## src/rtl/arm_pipe_pkg.sv

```systemverilog
// Shared types and constants for the ARMv8 pipeline stages.
package arm_pipe_pkg;

   localparam int unsigned XLEN   = 64;
   localparam int unsigned INSN_W = 32;

   localparam logic [INSN_W-1:0] NOP_INSN = 32'hD503201F;

   typedef enum logic [1:0] {
      BOOT  = 2'd0,
      REQ   = 2'd1,
      FULL  = 2'd2,
      DRAIN = 2'd3
   } fetch_state_e;

endpackage

```

## src/rtl/fetch_pc_gen.sv

```systemverilog
// Program counter register with hold / +4 / redirect next-pc selection.
module fetch_pc_gen
   import arm_pipe_pkg::*;
#(
   parameter logic [XLEN-1:0] RESET_PC = 64'h0
) (
   input  logic            clock,
   input  logic            reset,
   input  logic            inc,
   input  logic            load,
   input  logic [XLEN-1:0] redirect_pc,
   output logic [XLEN-1:0] pc
);

   logic [XLEN-1:0] pc_next;

   // Redirect wins over increment; targets are forced word aligned.
   always_comb begin
      pc_next = pc;
      if (load) begin
         pc_next = redirect_pc & ~XLEN'(3);
      end else if (inc) begin
         pc_next = pc + XLEN'(4);
      end
   end

   always_ff @(posedge clock or posedge reset) begin
      if (reset) begin
         pc <= RESET_PC;
      end else begin
         pc <= pc_next;
      end
   end

endmodule

```

## src/rtl/if_fetch_unit.sv

```systemverilog
// Instruction-fetch stage: one outstanding imem request, single-entry buffer
// feeding IF/ID, with bubbles on empty buffer or redirect squash.
module if_fetch_unit
   import arm_pipe_pkg::*;
#(
   parameter logic [XLEN-1:0]   RESET_PC = 64'h0,
   parameter logic [INSN_W-1:0] NOP_INSN = arm_pipe_pkg::NOP_INSN
) (
   input  logic              clock,
   input  logic              reset,
   input  logic              stall,
   input  logic              redirect,
   input  logic [XLEN-1:0]   redirect_pc,
   output logic              imem_req,
   output logic [XLEN-1:0]   imem_addr,
   input  logic              imem_ack,
   input  logic [INSN_W-1:0] imem_rdata,
   output logic              if_wren,
   output logic [XLEN-1:0]   if_pc,
   output logic [XLEN-1:0]   if_pc_link,
   output logic [INSN_W-1:0] if_instruction
);

   fetch_state_e      state;
   fetch_state_e      state_next;
   logic [XLEN-1:0]   pc;
   logic [XLEN-1:0]   addr_q;
   logic [XLEN-1:0]   buf_pc;
   logic [INSN_W-1:0] buf_insn;
   logic              pc_inc;
   logic              pc_load;
   logic              buf_load;
   logic              show;

   fetch_pc_gen #(
      .RESET_PC (RESET_PC)
   ) u_pc_gen (
      .clock       (clock),
      .reset       (reset),
      .inc         (pc_inc),
      .load        (pc_load),
      .redirect_pc (redirect_pc),
      .pc          (pc)
   );

   always_ff @(posedge clock or posedge reset) begin
      if (reset) begin
         state <= BOOT;
      end else begin
         state <= state_next;
      end
   end

   always_comb begin
      state_next = state;
      pc_inc     = 1'b0;
      pc_load    = 1'b0;
      buf_load   = 1'b0;
      case (state)
         BOOT: begin
            state_next = REQ;
         end
         REQ: begin
            pc_load = redirect;
            if (imem_ack) begin
               buf_load   = !redirect;
               pc_inc     = !redirect;
               state_next = redirect ? REQ : FULL;
            end else if (redirect) begin
               state_next = DRAIN;
            end
         end
         FULL: begin
            pc_load = redirect;
            if (redirect || !stall) begin
               state_next = REQ;
            end
         end
         DRAIN: begin
            // Later redirects only retarget pc; the stale response is still owed.
            pc_load = redirect;
            if (imem_ack) begin
               state_next = REQ;
            end
         end
         default: begin
            state_next = BOOT;
         end
      endcase
   end

   // addr_q remembers the in-flight address so DRAIN keeps it stable after pc moves.
   always_ff @(posedge clock or posedge reset) begin
      if (reset) begin
         buf_insn <= NOP_INSN;
         buf_pc   <= '0;
         addr_q   <= '0;
      end else begin
         if (buf_load) begin
            buf_insn <= imem_rdata;
            buf_pc   <= pc;
         end
         if (state == REQ) begin
            addr_q <= pc;
         end
      end
   end

   assign imem_req  = (state == REQ) || (state == DRAIN);
   assign imem_addr = (state == DRAIN) ? addr_q :
                      (state == REQ)   ? pc     : '0;

   assign show           = (state == FULL) && !redirect;
   assign if_instruction = show ? buf_insn : NOP_INSN;
   assign if_pc          = show ? buf_pc : '0;
   assign if_pc_link     = show ? buf_pc + XLEN'(4) : '0;
   assign if_wren        = (state != BOOT) && (redirect || !stall);

endmodule
```

## config.mk

```make
export PLATFORM = asap7
export DESIGN_NAME = if_fetch_unit
export DESIGN_NICKNAME = d
export VERILOG_FILES = /design/src/rtl/arm_pipe_pkg.sv /design/src/rtl/fetch_pc_gen.sv /design/src/rtl/if_fetch_unit.sv
export SDC_FILE = /design/constraint.sdc
export NUM_CORES = 1
export LEC_CHECK = 0
export BUFFER_PORTS_ARGS = -buffer_cell BUFx4_ASAP7_75t_R
export CORE_MARGIN = 2
export CORE_UTILIZATION = 50
export CORNER = TC
export CTS_BUF_LIST = BUFx8_ASAP7_75t_R
export DETAILED_ROUTE_END_ITERATION = 12
export PLACE_DENSITY_LB_ADDON = 0.12
export SLEW_MARGIN = 20
export SYNTH_ARGS = -nofsm -noshare
export SYNTH_HDL_FRONTEND = slang
export SYNTH_SLANG_ARGS = --single-unit
export TNS_END_PERCENT = 5
```

## constraint.sdc

```tcl
# times in ps, capacitances in fF
create_clock -name clock -period 1339 [get_ports clock]
set_input_delay 200.85 -clock clock [delete_from_list [all_inputs] [get_ports clock]]
set_output_delay 200.85 -clock clock [all_outputs]
set_load 1 [all_outputs]
```

==> impl_metrics.tcl, run 1 <==
set metrics [dict create \
    cts_tree "built" \
    final_common_cell "BUFx4" \
    instances_no_fill 2110 \
    yosysWarnings 1 \
    routedWlPerCell_um 2.73 \
    cp-end-kind "output pin" \
    cts_root_buf "BUFx8" \
    core_um2 392 \
    maxCapViolations 0 \
    synth_ff_type "DFFASRHQNx1" \
    start_util_pct 50.9 \
    worstSkewPairLatency_ps 86 \
    report.final.setup_viol 0 \
    ir_drop_uv 1080 \
    cts_htree_levels 1 \
    fin_skew_ps 6.59 \
    drc 0 \
    internal_power_mw 0.539 \
    die_x_um 24.0 \
    ys_seq_area_share_pct 41.8 \
    drive_gt1_share_pct 34.9 \
    viasPerCell 7.77 \
    power_density_nw_per_um2 3390 \
    grt_max_degree 164 \
    area_growth_pct 23.6 \
    switching_share_pct 35.6 \
    p_clk_share_pct 20.0 \
    placed_cells 2051 \
    ys_top_cells_by_area "DFFASRHQNx1 (42%), NAND2x1 (11%), OA21x2 (7.9%)" \
    grt_first_pass_wirelength_um 8570 \
    cts_buffers 29 \
    synth_top_area_cell "DFFASRHQNx1" \
    switchingPower_mw 0.298 \
    leakage_nw 193 \
    min_period_ps 805 \
    routed-via-count 16392 \
    syn-cell-area_um2 200 \
    relSlewSlack_pct 22.2 \
    crit_type "flip-flop to output pin" \
    cts_setup_buffers 0 \
    rsz0062_at_grt "false" \
    max_stage_delay_ps 159 \
    min_period_over_period_pct 60.1 \
    dr.first_iter.drc_count 512 \
    detailed_place_hpwl_um 4240 \
    final_nets 2043 \
    ctsLongestPathBuffers 3 \
    path_cells "INVx3 > AND3x1 > BUFx3 > OA211x2 > BUFx4" \
    slowest_stage "DFFASRHQNx1" \
    gp_congestion 0.583 \
    track_usage_pct 11.5 \
    clkSinkCount 220 \
    fp.dieH_um 24.0 \
    ctsResizeCount 0 \
    dpl-instance-area_um2 237 \
    syn_inst 1486 \
    hp-class "flip-flop to flip-flop" \
    critPathLaunch "state[1]" \
    min_from "addr_q[39]" \
    grt_overflow 0 \
    seq_power_share_pct 43.4 \
    num_antenna_cells 0 \
    yosysTopAreaCellShare_pct 41.8 \
    status "completed" \
    ant_nets 0 \
    holdBufCountCts 0 \
    io_buffers 318 \
    required_ps 1138 \
    ys_types 31 \
    synth.avg_cell_area_um2 0.134 \
    slew_viol_final 0 \
    layout_common_cells "BUFx4 (318), NAND2x1 (256), DFFASRHQNx1 (220), TIEHIx1 (220), OA21x2 (154)" \
    drt_wl_total_um 5760 \
    final_area_um2 247 \
    ios 327 \
    utilization_pct 63.0 \
    hold_violations 0 \
    comb_power_share_pct 36.6 \
    ys_ff_latch 220 \
    r2r-start "state[1]" \
    dieArea_um2 575 \
    worstPathMaxFanout 73 \
    path_clk_slew_ps 15 \
    start_kind "flip-flop" \
    tightest_slew_ps 249 \
    async_flop_share_pct 100 \
    max_clock_freq_mhz 1240 \
    setup_tns_ps 0 \
    row_count 73 \
    arrival_ps 604 \
    grt_pass1_vias 14179 \
    first_pass_iters 4 \
]
==> power by group through the flow <==
stage / sequential (mW) / combinational [mW] / clock [mW]
3_3_place_gp: 0.364 / 0.299 / 0
5_1_grt: 0.368 / 0.322 / 0.176
3_5_place_dp: 0.365 / 0.302 / 0
2_1_floorplan: 0.334 / 0.255 / 0
4_1_cts: 0.361 / 0.304 / 0.169
6_report: 0.363 / 0.306 / 0.168
==> logic make-up (layout without fill, tap and decap cells) <==
| group | after synthesis | in the layout | share of synthesized area, % |
|---|---|---|---|
| flops | 220 | 220 | 41.8 |
| xor+xnor | 7 | 7 | 0.563 |
| buf+inv | 225 | 479 | 6.99 |
| simple gates | 622 | 622 | 28.3 |
| other cells | 2 | 226 | 0.0438 |
| compound gates | 410 | 410 | 22.3 |
==> cell type report <==
cell class                 count  area, um^2
clock buffer                  36        6.30
clock inverter                17       0.919
fill                        2153         145
inverter                      90        4.02
multi-input combinational   1039         102
sequential                   220        83.4
tap                          146        4.26
tie                          226        9.89
timing repair buffer         336        35.8
==> per-stage QoR <==
stage / power (mW) / setup WS (ps) / hold WS, ps
after floorplan: 0.589 / 282 / 69.7
after global placement: 0.663 / 624 / 70.9
after detailed placement: 0.667 / 625 / 71.4
after CTS: 0.834 / 540 / 71.7
after global routing: 0.866 / 517 / 73.4
final: 0.837 / 534 / 71.8
==> cells in the mapped netlist (45+ instances only) <==
cell type,count
AND3x1,46
AO21x1,68
BUFx2,132
DFFASRHQNx1,220
INVx1,90
NAND2x1,256
NOR2x1,111
OA211x2,81
OA21x2,154
OR3x1,65
OR4x1,45
==> worst max-delay path: cells and delay by family (launching register included) <==
kind / cells / cell delay [ps]
AO/OA/AOI/OAI: 1 / 94
AND/OR/NAND/NOR: 1 / 37
flip-flops: 1 / 159
buffers and inverters: 3 / 177
==> final timing paths <==
kind	to	slack, ps	cells after the start
max	if_pc_link[27]	534	5
min	addr_q[39]	72	2
max reg2reg	buf_insn[21]	751	7
min reg2reg	addr_q[39]	72	2
max in group asynchronous	buf_pc[43]	995	3
min in group asynchronous	buf_insn[20]	164	2
==> sequential cells by signal (all words and copies together), names as in the netlist <==
name / count
buf_pc: 62
addr_q: 62
state: 2
buf_insn: 32
u_pc_gen.pc: 62
==> layer usage <==
layer | wire, um | track usage, % | up-vias | share of wire, %
M1 | - | - | 5847 | -
M2 | 2220 | 29.0 | 8991 | 39
M3 | 2470 | 20.4 | 1350 | 43
M4 | 849 | 4.66 | 204 | 15
M5 | 218 | 2.80 | 0 | 3.8
M6 | 0 | 0 | 0 | 0
M7 | 0 | 0 | - | 0
Power figures use the tool's default switching activity.
==> run 2, diff against run 1 <==
==> constraint.sdc (replaced) <==
# times in ps, capacitances in fF
create_clock -name clock -period 750 [get_ports clock]
set_input_delay 112.5 -clock clock [delete_from_list [all_inputs] [get_ports clock]]
set_output_delay 112.5 -clock clock [all_outputs]
set_load 1 [all_outputs]
==> run 2 against run 1 <==
  * Clock-buffer cell count fell by 4
  * Sequential share of layout area rose by 0.25 points
  * Sequential power rose by 77%
  * Flip-flop and latch count did not move
  * Via count rose by 0.69%
  * Non-clock buffer count fell by 4
  * First-iteration DRC count rose by 2.5%
  * Critical path depth rose by 2
  * Largest cell class unchanged
==> impl_metrics.tcl, run 2 (synthesis results as in run 1) <==
set metrics [dict create \
    status "completed" \
    cp-end-kind "output pin" \
    final_nets 2038 \
    slew_viol_final 0 \
    cts_tree "built" \
    max_stage_delay_ps 85 \
    hold_violations 0 \
    fin_skew_ps 5.87 \
    drt_wl_total_um 5740 \
    track_usage_pct 11.4 \
    slowest_stage "DFFASRHQNx1" \
    arrival_ps 568 \
    crit_family "simple AND/OR/NAND/NOR gates" \
    layout_setup_ws_ps 69.8 \
    grt_pass1_vias 14024 \
    fillers 2231 \
    clkSinkCount 220 \
    area_growth_pct 22.7 \
    fp.dieH_um 24.0 \
    hp-class "primary input to asynchronous set/reset pin" \
    reg_top3 "addr_q (62), buf_pc (62), u_pc_gen.pc (62)" \
    start_kind "flip-flop" \
    cts_buffers 28 \
    grt_overflow 0 \
    gp_congestion 0.590 \
    path_cells "OR5x1 > OR4x1 > OR3x1 > OR5x1 > OR5x1 > AND3x1 > BUFx4" \
    rrSetupSlack_ps 227 \
    leakage_nw 190 \
    drc 0 \
    cts_htree_levels 1 \
    crit_buf_inv 1 \
    dr.first_iter.drc_count 525 \
    first_pass_iters 4 \
    grt_max_degree 162 \
    report.final.setup_viol 0 \
    grt_first_pass_wirelength_um 8450 \
    routed-via-count 16505 \
    worstSkewPairLatency_ps 85 \
    wl_m3_um 2480 \
    min_period_over_period_pct 90.7 \
    relSlewSlack_pct 24.6 \
    setup_tns_ps 0 \
    drt-m2-wl_um 2180 \
    viasPerCell 7.85 \
    final_common_cell "BUFx4" \
    rsz0062_at_grt "false" \
    ff_latch_area_um2 83.4 \
    row_count 73 \
    routedWlPerCell_um 2.73 \
    ant_nets 0 \
    path_clk_slew_ps 17 \
    io_buffers 318 \
    cts_root_buf "BUFx8" \
    cp_common_cell "OR5x1" \
    num_antenna_cells 0 \
    die_x_um 24.0 \
    multiInputGateArea_um2 102 \
    min_period_ps 680 \
    ir_drop_uv 1910 \
    ios 327 \
    ctsLongestPathBuffers 3 \
    crit_type "flip-flop to output pin" \
    layout_common_cells "BUFx4 (318), NAND2x1 (256), DFFASRHQNx1 (220), TIEHIx1 (220), OA21x2 (154)" \
    start_util_pct 50.9 \
    tightest_slew_ps 241 \
    cts_setup_buffers 0 \
    route.m4.wl_um 810 \
    ctsResizeCount 0 \
    holdBufCountCts 0 \
    power_density_nw_per_um2 5980 \
    maxCapViolations 0 \
    required_ps 638 \
    dieArea_um2 575 \
    max_clock_freq_mhz 1470 \
    drive_gt1_share_pct 34.2 \
    core_um2 392 \
    detailed_place_hpwl_um 4180 \
    worstPathMaxFanout 14 \
    post-place-ws_ps 166 \
]
[run 2: layer usage]
| layer | vias to the layer above | global-route usage (%) | share of wire (%) |
|---|---|---|---|
| M7 | - | 0 | 0 |
| M6 | 2 | 0 | 0 |
| M5 | 4 | 3.34 | 4.6 |
| M4 | 213 | 4.78 | 14 |
| M3 | 1262 | 20.0 | 43 |
| M2 | 9189 | 28.2 | 38 |
| M1 | 5835 | - | - |
[run 2: worst reg2reg max path, delay by kind of cell (launching register included)]
family                 cells  stage delay [ps]
DFF                        1              160
and+or+nand+nor            2              120
AOI/OAI and AO/OA          1               26
buffers and inverters      4              197
[run 2: layout make-up]
class | instances | share of cell area (%)
Multi-Input combinational cell | 1039 | 41.7
Sequential cell | 220 | 34.1
Timing Repair Buffer | 332 | 14.2
Tie cell | 226 | 4.04
Clock buffer | 32 | 2.29
Tap cell | 146 | 1.74
Inverter | 90 | 1.66
Clock inverter | 18 | 0.345
[run 2: metrics by stage]
step                hold slack, ps  power [mW]  utilization (%)  std cells  instance area [um^2]
finish                        52.2        1.46             62.5       2103                   245
global route                  50.0        1.51             62.5       2103                   245
CTS                           51.5        1.46             62.3       2101                   244
detailed placement            71.5        1.19             60.6       2051                   238
global placement              70.9        1.18             60.6       2051                   238
floorplan                     69.7        1.05                -       1710                   209
[run 2: report_power, final]
group	internal (mW)	total [mW]	switching (mW)	leakage, nW
sequential	0.484	0.643	0.160	40.3
clock	0.148	0.277	0.129	8.20
combinational	0.308	0.545	0.237	141
total	0.940	1.46	0.525	190
[run 2: path summary, 6_finish.rpt]
kind,end,cells past startpoint,startpoint
max in group asynchronous,u_pc_gen.pc[62],3,reset
min,buf_insn[20],2,reset
max reg2reg,buf_insn[31],7,state[1]
min in group clock,u_pc_gen.pc[2],2,redirect_pc[2]
min reg2reg,addr_q[17],2,addr_q[17]
max,if_pc_link[48],7,buf_pc[2]
==> run 3, diff against run 2 <==
--- a/config.mk
+++ b/config.mk
@@ -5,12 +5,12 @@
 export SDC_FILE = /design/constraint.sdc
 export NUM_CORES = 1
 export LEC_CHECK = 0
-export BUFFER_PORTS_ARGS = -buffer_cell BUFx4_ASAP7_75t_R
 export CORE_MARGIN = 2
 export CORE_UTILIZATION = 50
 export CORNER = TC
 export CTS_BUF_LIST = BUFx8_ASAP7_75t_R
 export DETAILED_ROUTE_END_ITERATION = 12
+export DONT_BUFFER_PORTS = 1
 export PLACE_DENSITY_LB_ADDON = 0.12
 export SLEW_MARGIN = 20
 export SYNTH_ARGS = -nofsm -noshare
==> run 3 against run 2 <==
  * Flip-flop and latch count unchanged
  * Wire length decreased by 1.8%
  * Clock power fell by 2%
  * Sequential power about the same
  * Via count is 7.7% lower
==> impl_metrics.tcl, run 3 (synthesis results as in run 1) <==
set metrics [dict create \
    drt_wl_total_um 5640 \
    relSlewSlack_pct 26.2 \
    min_period_ps 658 \
    arrival_ps 546 \
    crit_family "simple AND/OR/NAND/NOR gates" \
    fillers 2130 \
    whs_ps 23.2 \
    cp_common_cell "OR5x1" \
    final_common_cell "NAND2x1" \
    worst-path-stages 6 \
    setup_tns_ps 0 \
    routed-via-count 15236 \
    post-place-ws_ps 185 \
    num_antenna_cells 0 \
    cts_setup_buffers 0 \
    gp_congestion 0.596 \
    viasPerCell 8.53 \
    worstSkewPairLatency_ps 85 \
    slew_viol_final 0 \
    worstPathMaxFanout 14 \
    fp.dieH_um 24.0 \
    drt-m2-wl_um 2130 \
    crit_buf_inv 0 \
    routedWlPerCell_um 3.16 \
    max_clock_freq_mhz 1520 \
    grt_max_degree 139 \
    first_pass_iters 4 \
    ios 327 \
    start_kind "flip-flop" \
    leakage_nw 136 \
    layout_setup_ws_ps 91.8 \
    status "completed" \
    layout_common_cells "NAND2x1 (256), DFFASRHQNx1 (220), TIEHIx1 (220)" \
    clkSinkCount 220 \
    ir_drop_uv 1700 \
    ctsLongestPathBuffers 3 \
    cts_htree_levels 1 \
    fin_skew_ps 5.87 \
    reg_top3 "addr_q (62), buf_pc (62), u_pc_gen.pc (62)" \
    detailed_place_hpwl_um 4090 \
    final_nets 1724 \
    maxCapViolations 0 \
    utilization_pct 54.4 \
    slowest_stage "DFFASRHQNx1" \
    hp-class "primary input to asynchronous set/reset pin" \
    holdBufCountCts 0 \
    grt_pass1_vias 12552 \
    min_period_over_period_pct 87.8 \
    start_util_pct 50.9 \
    ant_nets 0 \
    tightest_slew_ps 236 \
    row_count 73 \
    required_ps 638 \
    wl_m3_um 2350 \
    path_clk_slew_ps 15 \
    cts_tree "built" \
    dieArea_um2 575 \
    drc 0 \
    report.final.setup_viol 0 \
    p_total_mw 1.38 \
    drive_gt1_share_pct 21.7 \
    core_um2 392 \
    cts_buffers 28 \
    track_usage_pct 11.1 \
    die_x_um 24.0 \
    max_stage_delay_ps 88 \
    path_cells "OR5x1 > OR4x1 > OR3x1 > OR5x1 > OR5x1 > AND3x1" \
    rsz0062_at_grt "false" \
    route.m4.wl_um 870 \
    area_growth_pct 6.77 \
    ctsResizeCount 0 \
    dr.first_iter.drc_count 468 \
    grt_first_pass_wirelength_um 8110 \
    reg2regPathDepth 5 \
    crit_type "flip-flop to output pin" \
    hold_violations 0 \
    cp-end-kind "output pin" \
    power_density_nw_per_um2 6470 \
    grt_overflow 0 \
    io_buffers 0 \
    cts_root_buf "BUFx8" \
]
-- run 3: changes by cell type in the layout (fill, tap and decap cells not counted), sizes merged --
| cell | previous run | this run |
|---|---|---|
| BUF | 364 | 49 |
| INV | 108 | 107 |
-- run 3: path summary, 6_finish.rpt --
kind	start	endpoint	slack [ps]
worst max-delay path	buf_pc[2]	if_pc_link[48]	92
worst min-delay path	reset	buf_insn[18]	23
worst max register to register	state[1]	u_pc_gen.pc[56]	230
worst min register to register	addr_q[17]	addr_q[17]	72
max in group asynchronous	reset	addr_q[11]	554
min in group clock	redirect	state[0]	30
-- run 3: worst register-to-register path, stage delays in order (launching register included) --
cell	delay [ps]
DFFASRHQNx1	157
AND2x2	84
AND3x1	87
BUFx3	81
AND5x1	71
AO221x1	22
-- run 3: power by group --
part | switching [mW] | total [mW] | internal (mW)
Sequential | 0.163 | 0.646 | 0.484
Clock | 0.127 | 0.271 | 0.144
Combinational | 0.224 | 0.462 | 0.238
-- run 3: through the flow --
step / cell area [um^2] / std cells
finish: 213 / 1787
global placement: 205 / 1735
global route: 213 / 1787
floorplan: 209 / 1710
detailed placement: 205 / 1735
CTS: 212 / 1783
-- run 3: cell type report --
type	count	area, um^2	share of cell area, %
Tie cell	226	9.89	4.64
Tap cell	146	4.26	2.00
Clock inverter	17	0.816	0.383
Timing Repair Buffer	18	3.09	1.45
Clock buffer	31	5.42	2.55
Multi-Input combinational cell	1039	102	47.9
Inverter	90	4.05	1.90
Sequential cell	220	83.4	39.1
-- run 3: routing by layer --
metal,part of all wire [%],GRT usage (%),up-vias
M2,38,26.7,8580
M1,-,-,5205
M3,42,19.0,1211
M6,0,0,2
M4,15,5.96,236
M7,0,0,-
M5,5.1,3.58,2
